**src/rtl/varredor_rom.sv**
```systemverilog
// Sequential ROM scanner: walks addresses from 0 until the terminator, accumulating
// sum, count, maximum and minimum of the consumed bytes.
module varredor_rom #(
    parameter int unsigned ADDR_W = 9,
    parameter int unsigned DATA_W = 8,
    parameter logic [DATA_W-1:0] TERMINADOR = 8'hFF
) (
    input  logic                     CLK,
    input  logic                     RST,
    input  logic                     Inicio,
    input  logic [DATA_W-1:0]        Dados,
    output logic [ADDR_W-1:0]        Endereco,
    output logic                     Ocupado,
    output logic                     Pronto,
    output logic                     Estouro,
    output logic [DATA_W+ADDR_W-1:0] Soma,
    output logic [ADDR_W:0]          Contagem,
    output logic [DATA_W-1:0]        Maximo,
    output logic [DATA_W-1:0]        Minimo
);

    localparam int unsigned SOMA_W = DATA_W + ADDR_W;
    localparam int unsigned CONT_W = ADDR_W + 1;
    localparam logic [ADDR_W-1:0] ULTIMO = '1;

    typedef enum logic [1:0] {
        OCIOSO   = 2'd0,
        ENDERECA = 2'd1,
        LEITURA  = 2'd2,
        FIM      = 2'd3
    } estado_t;

    estado_t estado;

    // Two cycles per word: present the address, then consume the returned byte.
    always_ff @(posedge CLK or posedge RST) begin
        if (RST) begin
            estado   <= OCIOSO;
            Endereco <= '0;
            Ocupado  <= 1'b0;
            Pronto   <= 1'b0;
            Estouro  <= 1'b0;
            Soma     <= '0;
            Contagem <= '0;
            Maximo   <= '0;
            Minimo   <= '0;
        end else begin
            case (estado)
                OCIOSO, FIM: begin
                    if (Inicio) begin
                        estado   <= ENDERECA;
                        Endereco <= '0;
                        Ocupado  <= 1'b1;
                        Pronto   <= 1'b0;
                        Estouro  <= 1'b0;
                        Soma     <= '0;
                        Contagem <= '0;
                        Maximo   <= '0;
                        Minimo   <= '0;
                    end
                end
                ENDERECA: begin
                    estado <= LEITURA;
                end
                LEITURA: begin
                    if (Dados == TERMINADOR) begin
                        estado  <= FIM;
                        Ocupado <= 1'b0;
                        Pronto  <= 1'b1;
                    end else begin
                        Soma     <= Soma + SOMA_W'(Dados);
                        Contagem <= Contagem + CONT_W'(1);
                        if (Dados > Maximo)
                            Maximo <= Dados;
                        if ((Contagem == '0) || (Dados < Minimo))
                            Minimo <= Dados;
                        // Last ROM word consumed without a terminator: stop, address does not wrap.
                        if (Endereco == ULTIMO) begin
                            estado  <= FIM;
                            Ocupado <= 1'b0;
                            Pronto  <= 1'b1;
                            Estouro <= 1'b1;
                        end else begin
                            Endereco <= Endereco + ADDR_W'(1);
                            estado   <= ENDERECA;
                        end
                    end
                end
                default: begin
                    estado  <= OCIOSO;
                    Ocupado <= 1'b0;
                end
            endcase
        end
    end

endmodule
```
**config.mk**
```make
export PLATFORM = ihp-sg13g2
export DESIGN_NAME = varredor_rom
export DESIGN_NICKNAME = d
export VERILOG_FILES = /design/src/rtl/varredor_rom.sv
export SDC_FILE = /design/constraint.sdc
export NUM_CORES = 1
export LEC_CHECK = 0
export BUFFER_PORTS_ARGS = -buffer_cell sg13g2_buf_2
export CAP_MARGIN = 40
export CORE_ASPECT_RATIO = 1.25
export CORE_MARGIN = 20
export CORE_UTILIZATION = 56
export DETAILED_ROUTE_END_ITERATION = 7
export PLACE_DENSITY = 0.84
export SETUP_SLACK_MARGIN = 0.05
export SLEW_MARGIN = 20
export SYNTH_ARGS = -nofsm -noshare
export SYNTH_HDL_FRONTEND = slang
export SYNTH_SLANG_ARGS = --single-unit
export TNS_END_PERCENT = 20
```
**constraint.sdc**
```tcl
create_clock -name CLK -period 1.8 [get_ports CLK]
set_input_delay 0.36 -clock CLK [delete_from_list [all_inputs] [get_ports CLK]]
set_output_delay 0.36 -clock CLK [all_outputs]
set_load 0.01 [all_outputs]
```
==> summary.md, run 1 <==
| Metric | Value |
|---|---|
| Run status | complete, but fails checks |
| Failing checks | max-fanout violations |
| Pre-CTS setup slack | about 0.060 ns |
| Maximum vdd drop | 0.00839 V |
| Final Hold Fails | 0 |
| Count of antenna-violating nets left after detailed routing | 0 |
| Count of port buffers added during placement | 65 |
| Antenna Cells | 0 |
| Hpwl dp | ~12 mm |
| Top library cells by usage in the layout, fill and taps aside | sg13g2_buf_2 (72), sg13g2_dfrbpq_1 (57), sg13g2_o21ai_1 (50) |
| GPL Wtd Cong | 0.509 |
| Number of antenna violations at the first check in global routing | 0 |
| Final routed DRC violation total | 0 |
| CTS Buffer Depth | 2 |
| Area enclosed by the die boundary | ~0.022 sq mm |
| Static leakage power | roughly 280 nW |
| Area share of the largest cell type after synthesis | 41.4% |
| Gate power share | 33.1% |
| Portion of the post-synthesis area used by sequential elements | 41.4% |
| Post-synth design cell area | about 0.0067 sq mm |
| Total Metal4 wirelength after detailed routing | 1.09 mm |
| Pin count of the biggest net entering global routing | 17 |
| Number of vias after detailed routing | 3,791 |
| Via count of the first global-routing pass | 3,503 |
| R2R depth | 7 |
| Die Width | 138 um |
| Worst-skew pair later-pin latency | 0.33 ns |
| Post-Syn Instances | 460 |
| Avg Synthesized Cell Area | around 15 sq um |
| Flop pwr share | 45.5% |
| Number of levels in the clock H-tree | 4 |
| Critical path startpoint category | flop |
| Count of cells resized by post-cts repair | 0 |
| Actual slew at the worst max-slew pin | 0.299 ns |
| Most common cell after layout, fill and taps aside | sg13g2_buf_2 |
| Number of storage elements in the synthesis netlist | 57 |
| Total negative slack for setup checks | 0 ns |
| Iteration-0 DRC count of the detailed router | 345 |
| DR WL Metal3 | 5.78 mm |
| Synthesized net count | between 400 and 500 |
| Count of nets after finishing | 574 |
| Critical path class | flop to flop |
| TAP cells | 0 |
| Clock tree from TritonCTS | built |
| Unrepaired setup endpoints after global routing | no |
| Mean number of vias per cell | 6.67 |
| Period utilization | 86.0% |
| Top area cells in the synthesized netlist | sg13g2_dfrbpq_1 (41%), sg13g2_o21ai_1 (6.7%), sg13g2_nand3_1 (4.8%) |
| Initial Utilization | about three fifths |
| Crit Path Max Fanout | 8 |
| Area Growth Syn to Fin | 15.7% |
| Routed length on Metal2 | 8.13 mm |
| Average wire per cell in the routed design | 26.4 um |
| Core area | 0.0115 sq mm |
| Cell taking the most area after synthesis | sg13g2_dfrbpq_1 |
| Buffer cell driving the clock tree root | sg13g2_buf_4 |
| Instance count along the most critical hold path | 2 |
| Data required time at the worst endpoint | 2.02 ns |
| Ratio of cells with drive above 1 in the final layout | between 10% and 20% |
| Setup-failing EPs final | 0 |
| Path class of the lowest-slack min-delay path | primary input to flop |
| Clock period minus worst slack | 1.55 ns |
| Headroom to the max-slew limit | 88.1% |
| Sw Ratio | 31.7% |
| Overall global routing resource usage | 9.18% |
| Num CTS Buffers | 17 |
| DRT Wirelength | roughly 15 mm |
| Switching pwr | 1.58 mW |
| PD cells | 640 mW/mm^2 |
| Setup bufs post-CTS | 0 |
| Clock power share | 21.4% |
| Final Max Slew Viols | 0 |
| Clock transition at the registers of the reported paths | 0.03 ns |
| Max-cap viol count | 0 |
| Final setup margin | approximately 0.25 ns |
| Internal power | roughly 3.4 mW |
| Number of core rows | 31 |
| Maximum clock skew at final layout | 0.00713 ns |
| Number of I/O pins | 66 |
| Distinct cells, synth | 37 |
| Die outline height | ~160 um |
| Wire length of the first global-routing pass | ~23 mm |
| Critical path arrival | 1.76 ns |
| Router iterations before antenna repair | 5 |
| Leftover overflow at the end of global routing | 0 |
| Setup crit end kind | flop |
| Achievable frequency | 646 MHz |
| Number of max-fanout violations in the final report | 1 |
| Number of hold buffers added after cts | 0 |
| CTS sink count | 57 |
| Yosys Warn Count | 1 |
synthesized netlist by cell type, drive strengths merged:
cell type / number
nand2: 43
dfrbpq: 57
buf: 32
nor2: 35
or2: 6
nor2b: 16
xor2: 8
a221oi: 6
and4: 4
or3: 2
a21oi: 21
nand3b: 3
xnor2: 4
nor3: 8
or4: 7
inv: 24
nand2b: 11
nand4: 20
and2: 17
mux2: 1
nand3: 36
a22oi: 15
o21ai: 50
a21o: 17
and3: 7
nor4: 10
critical path: stages (launching register included):
cell             delay [ns]
sg13g2_dfrbpq_1        0.24
sg13g2_a21o_1          0.15
sg13g2_a21oi_2         0.07
sg13g2_a221oi_1        0.21
sg13g2_a21o_1          0.19
sg13g2_nand3_1         0.27
sg13g2_or4_1           0.26
sg13g2_nand3_1         0.04
cells by family (layout without fill, tap and decap cells):
group | count (synthesis) | count (layout) | share of synthesized area (%)
xor gates and xnor gates | 12 | 12 | 2.58
DFF | 57 | 57 | 41.4
buffers and inverters | 56 | 164 | 7.83
AOI/OAI and AO/OA | 109 | 109 | 16.7
and+or+nand+nor | 225 | 225 | 31.2
muxes | 1 | 1 | 0.269
path summary, 6_finish.rpt:
| check | from | slack [ns] | end |
|---|---|---|---|
| worst max-delay path | Soma[0] | 0.25 | Soma[14] |
| worst min-delay path | Inicio | 0.24 | estado[0] |
| worst max register to register | Soma[0] | 0.25 | Soma[14] |
| worst min register to register | Estouro | 0.29 | Estouro |
| max in group asynchronous | RST | 0.93 | Endereco[2] |
| min in group asynchronous | RST | 0.37 | Contagem[3] |
metal layers:
layer | vias up | share of wire [%] | track usage [%]
Metal2 | 1724 | 54 | 25.8
Metal3 | 180 | 38 | 12.5
Metal4 | 2 | 7.2 | 0.357
Metal1 | 1885 | - | -
Metal5 | - | 0.16 | 0
power by group through the flow:
| stage | sequential [mW] | clock [mW] | combinational (mW) |
|---|---|---|---|
| after detailed placement | 2.29 | 0 | 1.63 |
| final | 2.27 | 1.07 | 1.65 |
| after global routing | 2.30 | 1.14 | 1.81 |
| after global placement | 2.28 | 0 | 1.57 |
| after CTS | 2.27 | 1.08 | 1.65 |
| after floorplan | 2.27 | 0 | 1.04 |
registers in the layout, summed over array words and instances, names as in the netlist:
name / flops
Minimo: 8
Contagem: 10
Soma: 17
Maximo: 8
Endereco: 9
estado: 2
Estouro: 1
Ocupado: 1
Pronto: 1
cell type report:
type                            count  area, sq um
Fill cell                         570         3670
Inverter                           24          132
Clock inverter                      7         38.1
Multi-Input combinational cell    347         3420
Timing Repair Buffer              116         1020
Clock buffer                       17          392
Sequential cell                    57         2790
metrics by stage:
stage	power, mW	std cells	area (sq um)	util, %	hold WS, ns
after global placement	3.85	543	7360	64.2	0.278
after floorplan	3.31	460	6740	-	0.287
after detailed placement	3.92	544	7370	64.2	0.279
final	4.99	568	7800	68.0	0.242
after CTS	5.01	568	7800	68.0	0.228
after global routing	5.25	568	7800	68.0	0.228
(Power assumes the default switching activity.)
==> run 2, diff against run 1 <==
--- a/config.mk
+++ b/config.mk
@@ -9,9 +9,9 @@
 export CAP_MARGIN = 40
 export CORE_ASPECT_RATIO = 1.25
 export CORE_MARGIN = 20
-export CORE_UTILIZATION = 56
+export CORE_UTILIZATION = 45
 export DETAILED_ROUTE_END_ITERATION = 7
-export PLACE_DENSITY = 0.84
+export PLACE_DENSITY = 0.7
 export SETUP_SLACK_MARGIN = 0.05
 export SLEW_MARGIN = 20
 export SYNTH_ARGS = -nofsm -noshare
==> constraint.sdc (replaced) <==
create_clock -name CLK -period 1.7 [get_ports CLK]
set_input_delay 0.34 -clock CLK [delete_from_list [all_inputs] [get_ports CLK]]
set_output_delay 0.34 -clock CLK [all_outputs]
set_load 0.01 [all_outputs]
==> run 2 against run 1 <==
Effect of this change: the flow still finishes with violations (max-fanout violations); cell count grew 0.88%; first-iteration DRC count shrank 25%; largest cell class unchanged; maximum frequency grew 2.7%; routed wire length shrank 0.70%; sequential share of layout area shrank 0.14 points; critical endpoint is now Minimo[0]; non-clock buffer count grew 5; critical path depth grew 1; die area grew 18%; sequential power grew 5%.
==> summary.md, run 2 (synthesized netlist as in run 1, its figures left out) <==
| Metric | Value |
|---|---|
| Core area | 0.0144 sq mm (+26%) |
| Gate power share | 32.9% (-0.2 points) |
| Clock period minus worst slack | 1.51 ns (-0.0404 ns) |
| Largest registers in the final layout | Soma (17), Contagem (10), Endereco (9) |
| Pre-CTS setup slack | -0.0225 ns (-0.0825 ns) |
| TAP cells | 0 (unchanged) |
| Critical path startpoint category | flop |
| Number of levels in the clock H-tree | 4 (unchanged) |
| Final setup margin | 0.193 ns (-0.0596 ns) |
| Critical path class | flop to flop |
| Headroom to the max-slew limit | 88.6% (+0.50 points) |
| Maximum clock skew at final layout | 0.00611 ns (-0.00102 ns) |
| Number of max-fanout violations in the final report | 1 (unchanged) |
| Path class of the lowest-slack min-delay path | primary input to flop |
| Hpwl dp | 11.7 mm (+0.42%) |
| Iteration-0 DRC count of the detailed router | 258 (-25%) |
| Number of hold buffers added after cts | 0 (unchanged) |
| Setup slack of the worst register-to-register path | 0.19 ns (-0.06 ns) |
| Number of antenna violations at the first check in global routing | 0 (unchanged) |
| Count of nets after finishing | 579 (+0.87%) |
| Total negative slack for setup checks | 0 ns (unchanged) |
| Total Metal4 wirelength after detailed routing | 524 um (-52%) |
| Internal power | 3.59 mW (+5.4%) |
| Failing checks | max-fanout violations |
| Antenna Cells | 0 (unchanged) |
| Most common cell after layout, fill and taps aside | sg13g2_buf_2 |
| Clock power share | 21.6% (+0.2 points) |
| Flop pwr share | 45.5% (about the same) |
| Routed length on Metal2 | 8.34 mm (+2.6%) |
| Die outline height | 177 um (+8.7%) |
| Actual slew at the worst max-slew pin | 0.287 ns (-0.0126 ns) |
| Hold worst-path end | estado[0] |
| Maximum vdd drop | 0.0100 V (+19%) |
| Number of flip-flops in the largest register | 17 (unchanged) |
| Static leakage power | 450 nW (+63%) |
| Largest register by flop count | Soma |
| Worst hold path startpoint | Inicio |
| Ratio of cells with drive above 1 in the final layout | 18.7% (+0.54 points) |
| Area Growth Syn to Fin | 16.1% |
| DRT Wirelength | 14.9 mm (-0.70%) |
| Number of I/O pins | 66 (unchanged) |
| DR WL Metal3 | 6.03 mm (+4.5%) |
| Max-cap viol count | 0 (unchanged) |
| Count of antenna-violating nets left after detailed routing | 0 (unchanged) |
| GPL Wtd Cong | 0.496 (-2.5%) |
| PD cells | 669 mW/mm^2 (+4.5%) |
| Worst-skew pair later-pin latency | 0.33 ns (about the same) |
| Initial Utilization | 46.8% (-12 points) |
| Average wire per cell in the routed design | 26.0 um (-1.6%) |
| Clock tree from TritonCTS | built |
| Clock transition at the registers of the reported paths | 0.03 ns (about the same) |
| Router iterations before antenna repair | 4 (-1) |
| Setup crit end kind | flop |
| Capturing point of the worst reg2reg path | Minimo[0] |
| Switching pwr | 1.64 mW (+3.8%) |
| Area enclosed by the die boundary | 0.0264 sq mm (+18%) |
| Data required time at the worst endpoint | 1.92 ns (-0.10 ns) |
| Crit Path Max Fanout | 6 (-2) |
| R2R depth | 8 (+1) |
| Unrepaired setup endpoints after global routing | no |
| Via count of the first global-routing pass | 3,531 (+0.80%) |
| Die Width | 149 um (+8.2%) |
| Mean number of vias per cell | 6.37 (-4.6%) |
| Total design power | 5.24 mW (+4.9%) |
| Final Hold Fails | 0 (unchanged) |
| Overall global routing resource usage | 7.81% (-1.4 points) |
| Period utilization | 88.7% (+2.7 points) |
| Instance count along the most critical hold path | 2 (unchanged) |
| Sw Ratio | 31.4% (-0.32 points) |
| Final Max Slew Viols | 0 (unchanged) |
| Pin count of the biggest net entering global routing | 17 (unchanged) |
| Highest metal layer with signal wires | Metal5 |
| Achievable frequency | 664 MHz (+2.7%) |
| Num CTS Buffers | 17 (unchanged) |
| Buffer cell driving the clock tree root | sg13g2_buf_4 |
| Launching point of the worst reg2reg path | Minimo[6] |
| Critical path arrival | 1.72 ns (-0.04 ns) |
| Inst Count DP | 548 (+0.74%) |
| Run status | complete, but fails checks |
| Count of port buffers added during placement | 65 (unchanged) |
| Setup-failing EPs final | 0 (unchanged) |
| Wire length of the first global-routing pass | 23.3 mm (unchanged) |
| CTS Buffer Depth | 2 (unchanged) |
| Final routed DRC violation total | 0 (unchanged) |
| Top library cells by usage in the layout, fill and taps aside | sg13g2_buf_2 (75), sg13g2_dfrbpq_1 (57), sg13g2_o21ai_1 (50) |
| Leftover overflow at the end of global routing | 0 (unchanged) |
| Number of vias after detailed routing | 3,650 (-3.7%) |
| Final instance count without filler cells | 573 (+0.88%) |
| CTS sink count | 57 (unchanged) |
| Number of core rows | 35 (+13%) |
## run 2: timing repair
item / in CTS / in global routing
setup endpoints to repair: 0 / 1
gates resized for setup: 0 / 0
setup buffers: 0 / 1
## run 2: worst max path at each step
stage,cells after the start,to,start,slack (ns)
floorplan,1,Contagem[0],RST,0.15
global placement,9,Minimo[4],Dados[1],0.02
detailed placement,10,Maximo[2],Dados[5],-0.02
CTS,8,Endereco[2],Endereco[2],0.20
global route,8,Minimo[1],Minimo[6],0.06
finish,8,Minimo[0],Minimo[6],0.19
## run 2: layout make-up
class	instances	area (sq um)
clock inverter	7	38.1
sequential	57	2790
inverter	24	132
multi-input combinational	347	3420
clock buffer	17	392
fill	836	6580
timing repair buffer	121	1050
## run 2: stage by stage
stage          util, %  hold WS [ns]  cell area, sq um
2_1_floorplan        -         0.287              6740
3_3_place_gp      51.2         0.281              7390
3_5_place_dp      51.2         0.286              7390
4_1_cts           54.2         0.221              7820
5_1_grt           54.3         0.204              7830
6_report          54.3         0.229              7830
## run 2: per-layer routing
layer	up-vias	global-route usage, %
Metal1	1892	-
Metal2	1641	21.3
Metal3	115	11.1
Metal4	2	0.0348
Metal5	-	0
## run 2: critical path: stages, from the launching register on
cell	delay, ns
sg13g2_dfrbpq_1	0.24
sg13g2_nand2b_1	0.11
sg13g2_nand3_1	0.17
sg13g2_nor4_1	0.23
sg13g2_nor4_2	0.11
sg13g2_a221oi_1	0.20
sg13g2_buf_1	0.17
sg13g2_nor2b_1	0.05
sg13g2_a21o_1	0.10
## run 2: power by group through the flow
| stage | logic [mW] | registers, mW | clock network (mW) |
|---|---|---|---|
| global route | 1.90 | 2.42 | 1.21 |
| finish | 1.72 | 2.38 | 1.13 |
| CTS | 1.71 | 2.38 | 1.15 |
| detailed placement | 1.70 | 2.40 | 0 |
| floorplan | 1.10 | 2.40 | 0 |
| global placement | 1.67 | 2.39 | 0 |
==> run 3, diff against run 2 <==
--- a/config.mk
+++ b/config.mk
@@ -5,13 +5,14 @@
 export SDC_FILE = /design/constraint.sdc
 export NUM_CORES = 1
 export LEC_CHECK = 0
+export ABC_AREA = 1
 export BUFFER_PORTS_ARGS = -buffer_cell sg13g2_buf_2
 export CAP_MARGIN = 40
 export CORE_ASPECT_RATIO = 1.25
 export CORE_MARGIN = 20
 export CORE_UTILIZATION = 45
 export DETAILED_ROUTE_END_ITERATION = 7
-export PLACE_DENSITY = 0.7
+export PLACE_DENSITY = 0.72
 export SETUP_SLACK_MARGIN = 0.05
 export SLEW_MARGIN = 20
 export SYNTH_ARGS = -nofsm -noshare
==> run 3 against run 2 <==
Effect of this change: non-clock buffer count rose by 5; synthesized area fell by 19%; global-route usage decreased by 0.33 points; critical path type unchanged; maximum frequency fell by 4.8%; die area down 14%; the run still ends with max-fanout violations unresolved; clock-buffer cell count did not move.
==> summary.md, run 3 <==
| Metric | Value |
|---|---|
| Critical path class | flop to flop |
| Via count of the first global-routing pass | 2,952 (-16%) |
| CTS sink count | 57 (unchanged) |
| Data required time at the worst endpoint | 1.92 ns (about the same) |
| Dominant register cell in the synthesized netlist | sg13g2_dfrbpq_1 |
| Cell repeated most along the worst path | sg13g2_nand2_2 |
| Number of storage elements in the synthesis netlist | 57 (unchanged) |
| Failing checks | max-fanout violations |
| Number of core rows | 31 (-11%) |
| Synthesized net count | 393 (-17%) |
| Top library cells by usage in the layout, fill and taps aside | sg13g2_buf_2 (73), sg13g2_inv_1 (67), sg13g2_dfrbpq_1 (53) |
| Avg Synthesized Cell Area | 14.3 sq um (-2.2%) |
| Achievable frequency | 632 MHz (-4.8%) |
| Area Growth Syn to Fin | 26.8% |
| Largest incremental delay on the critical path | 0.22 ns (-0.02 ns) |
| Number of antenna violations at the first check in global routing | 0 (unchanged) |
| Final Hold Fails | 0 (unchanged) |
| Path class of the lowest-slack min-delay path | primary input to flop |
| Wire length of the first global-routing pass | 18.8 mm (-19%) |
| Yosys Warn Count | 1 (unchanged) |
| Clock tree from TritonCTS | built |
| Buffer cell driving the clock tree root | sg13g2_buf_4 |
| Iteration-0 DRC count of the detailed router | 157 (-39%) |
| Most common cell after layout, fill and taps aside | sg13g2_buf_2 |
| Top cell types by occurrence after synthesis | sg13g2_inv_1 (60), sg13g2_dfrbpq_1 (57), sg13g2_nand2_1 (52) |
| Total Metal4 wirelength after detailed routing | 371 um (-29%) |
| Non-Filler Cell Area, Final | 0.00694 sq mm (-11%) |
| Headroom to the max-slew limit | 91.1% (+2.5 points) |
| Num CTS Buffers | 17 (unchanged) |
| Unrepaired setup endpoints after global routing | yes |
| Sw Ratio | 28.8% (-2.6 points) |
| Worst path cell trace | nand2b_2 > a21oi_2 > nand2_2 > nand3_1 > nand3_1 > nand3_1 > nand2_2 > nand2_2 > nand2_2 > nand4_1 > nor4_2 > nand2_2 > nor2_2 > nand3_1 > nor2b_1 |
| Static leakage power | 315 nW (-30%) |
| Maximum vdd drop | 0.0263 V (+160%) |
| Clock power share | 20.3% (-1.3 points) |
| Setup crit end kind | flop |
| Final Max Slew Viols | 0 (unchanged) |
| Post-Syn Instances | 382 (-17%) |
| Crit-path slowest cell | sg13g2_nor4_2 |
| Total design power | 5.53 mW (+5.7%) |
| DRT Wirelength | 11.9 mm (-20%) |
| Clock transition at the registers of the reported paths | 0.03 ns (about the same) |
| GPL Wtd Cong | 0.526 (+6.1%) |
| TAP cells | 0 (unchanged) |
| Top area cells in the synthesized netlist | sg13g2_dfrbpq_1 (51%), sg13g2_a21oi_1 (7.5%), sg13g2_nand2_1 (6.9%) |
| Antenna Cells | 0 (unchanged) |
| Critical path arrival | 1.80 ns (+0.08 ns) |
| Pin count of the biggest net entering global routing | 17 (unchanged) |
| Mean number of vias per cell | 5.73 (-10%) |
| Number of vias after detailed routing | 3,007 (-18%) |
| Die outline height | 163 um (-7.6%) |
| CTS Buffer Depth | 2 (unchanged) |
| Crit Path Max Fanout | 4 (-2) |
| Highest metal layer with signal wires | Metal5 |
| Count of nets after finishing | 531 (-8.3%) |
| Gate power share | 29.7% (-3.2 points) |
| Largest registers in the final layout | Soma (17), Contagem (10), Endereco (9) |
| Core area | 0.0115 sq mm (-20%) |
| Average wire per cell in the routed design | 22.7 um (-13%) |
| Post-synth design cell area | 0.00548 sq mm (-19%) |
| Area enclosed by the die boundary | 0.0227 sq mm (-14%) |
| Clock period minus worst slack | 1.58 ns (+0.0756 ns) |
| Critical path buffers and inverters | 0 (-1) |
| Worst-skew pair later-pin latency | 0.33 ns (about the same) |
| Number of I/O pins | 66 (unchanged) |
| Period utilization | 93.1% (+4.4 points) |
| PD cells | 797 mW/mm^2 (+19%) |
| Routed length on Metal2 | 6.59 mm (-21%) |
| Run status | complete, but fails checks |
| Hpwl dp | 9.42 mm (-20%) |
| Library cell with the highest instance count after synthesis | sg13g2_inv_1 |
| Number of levels in the clock H-tree | 4 (unchanged) |
| Cell area reported after detailed placement | 0.00643 sq mm (-13%) |
| Portion of the post-synthesis area used by sequential elements | 51.0% (+9.6 points) |
| Overall global routing resource usage | 7.49% (-0.33 points) |
| Actual slew at the worst max-slew pin | 0.224 ns (-0.0630 ns) |
| Count of antenna-violating nets left after detailed routing | 0 (unchanged) |
| Count of port buffers added during placement | 65 (unchanged) |
| Flop pwr share | 50.0% (+4.5 points) |
| CP top delay family | simple AND/OR/NAND/NOR gates |
| DR WL Metal3 | 4.96 mm (-18%) |
| Max-cap viol count | 0 (unchanged) |
| Area share of the largest cell type after synthesis | 51.0% (+9.6 points) |
| Internal power | 3.94 mW (+9.7%) |
| Router iterations before antenna repair | 4 (unchanged) |
| Launching point of the worst reg2reg path | Soma[1] |
| Start point of the critical path | Soma[1] |
| Final routed DRC violation total | 0 (unchanged) |
| Number of flip-flops in the largest register | 17 (unchanged) |
| Leftover overflow at the end of global routing | 0 (unchanged) |
| Die Width | 139 um (-7.2%) |
| Pre-CTS setup slack | -0.0578 ns (-0.0353 ns) |
| Maximum clock skew at final layout | 0.00396 ns (-0.00215 ns) |
| Number of max-fanout violations in the final report | 1 (unchanged) |
| Largest register by flop count | Soma |
| Distinct cells, synth | 31 (-16%) |
| Critical path startpoint category | flop |
| Initial Utilization | 47.5% (+0.72 points) |
| Worst hold path startpoint | Inicio |
| Final setup margin | 0.117 ns (-0.0756 ns) |
| Cell taking the most area after synthesis | sg13g2_dfrbpq_1 |
| Switching pwr | 1.59 mW (-3.1%) |
| Ratio of cells with drive above 1 in the final layout | 23.8% (+5.1 points) |
| Setup-failing EPs final | 0 (unchanged) |
-- run 3: cell count changes after synthesis, moves of 9 or more --
| cell | previous run | this run |
|---|---|---|
| sg13g2_and2_1 | 17 | 3 |
| sg13g2_inv_1 | 23 | 60 |
| sg13g2_a21oi_1 | 18 | 45 |
| sg13g2_buf_1 | 15 | 5 |
| sg13g2_nand2_1 | 43 | 52 |
| sg13g2_nand3_1 | 36 | 13 |
| sg13g2_o21ai_1 | 50 | 39 |
| sg13g2_a21o_1 | 17 | 3 |
| sg13g2_nand4_1 | 20 | 5 |
| sg13g2_nor2b_1 | 15 | 3 |
-- run 3: cell type report --
type / count / area [sq um]
Fill cell: 686 / 4590
Sequential cell: 57 / 2800
Multi-Input combinational cell: 254 / 2300
Timing Repair Buffer: 126 / 1050
Clock buffer: 17 / 392
Inverter: 64 / 363
Clock inverter: 7 / 38.1
-- run 3: timing repair --
action / in CTS / in global routing
resized for setup: 0 / 12
hold buffers: 0 / 0
endpoints found under the setup margin: 0 / 15
setup buffers: 0 / 6
-- run 3: power by group through the flow --
stage                     logic (mW)  registers (mW)  clock network, mW
after floorplan                0.850            2.82                  0
after global placement          1.58            2.77                  0
after detailed placement        1.62            2.78                  0
after CTS                       1.63            2.77               1.14
after global routing            1.85            2.82               1.20
final                           1.64            2.77               1.12
-- run 3: routing by layer --
layer | vias to the layer above | global-route usage (%)
Metal3 | 65 | 10.9
Metal1 | 1584 | -
Metal2 | 1356 | 20.4
Metal4 | 2 | 0
Metal5 | - | 0
-- run 3: worst paths after layout --
kind	end	slack, ns	cells after the start
worst min register to register	Estouro	0.29	2
worst max-delay path	Soma[16]	0.12	15
max in group asynchronous	Minimo[3]	0.90	4
worst max register to register	Soma[16]	0.12	15
worst min-delay path	estado[0]	0.23	3
min in group asynchronous	Endereco[6]	0.35	2
-- run 3: per-stage QoR --
step	utilization [%]	TNS [ns]	hold slack [ns]	instances
floorplan	-	0	0.287	382
global placement	55.8	0	0.285	495
detailed placement	55.8	-0.183	0.285	495
CTS	59.5	0	0.218	519
global route	60.2	-0.0550	0.207	525
finish	60.2	0	0.231	525
-- run 3: cells by family after synthesis --
kind of cell / synth area share (%)
AND/OR/NAND/NOR: 24.8
XOR/XNOR: 0.265
AO/OA/AOI/OAI: 16.3
flip-flops: 51.0
buffers and inverters: 7.65
-- run 3: worst reg2reg max path: stages, from the launching register on --
cell	delay (ns)
sg13g2_dfrbpq_2	0.20
sg13g2_nand2b_2	0.10
sg13g2_a21oi_2	0.06
sg13g2_nand2_2	0.04
sg13g2_nand3_1	0.08
sg13g2_nand3_1	0.07
sg13g2_nand3_1	0.09
sg13g2_nand2_2	0.05
sg13g2_nand2_2	0.05
sg13g2_nand2_2	0.04
sg13g2_nand4_1	0.15
sg13g2_nor4_2	0.22
sg13g2_nand2_2	0.12
sg13g2_nor2_2	0.07
sg13g2_nand3_1	0.07
sg13g2_nor2b_1	0.08
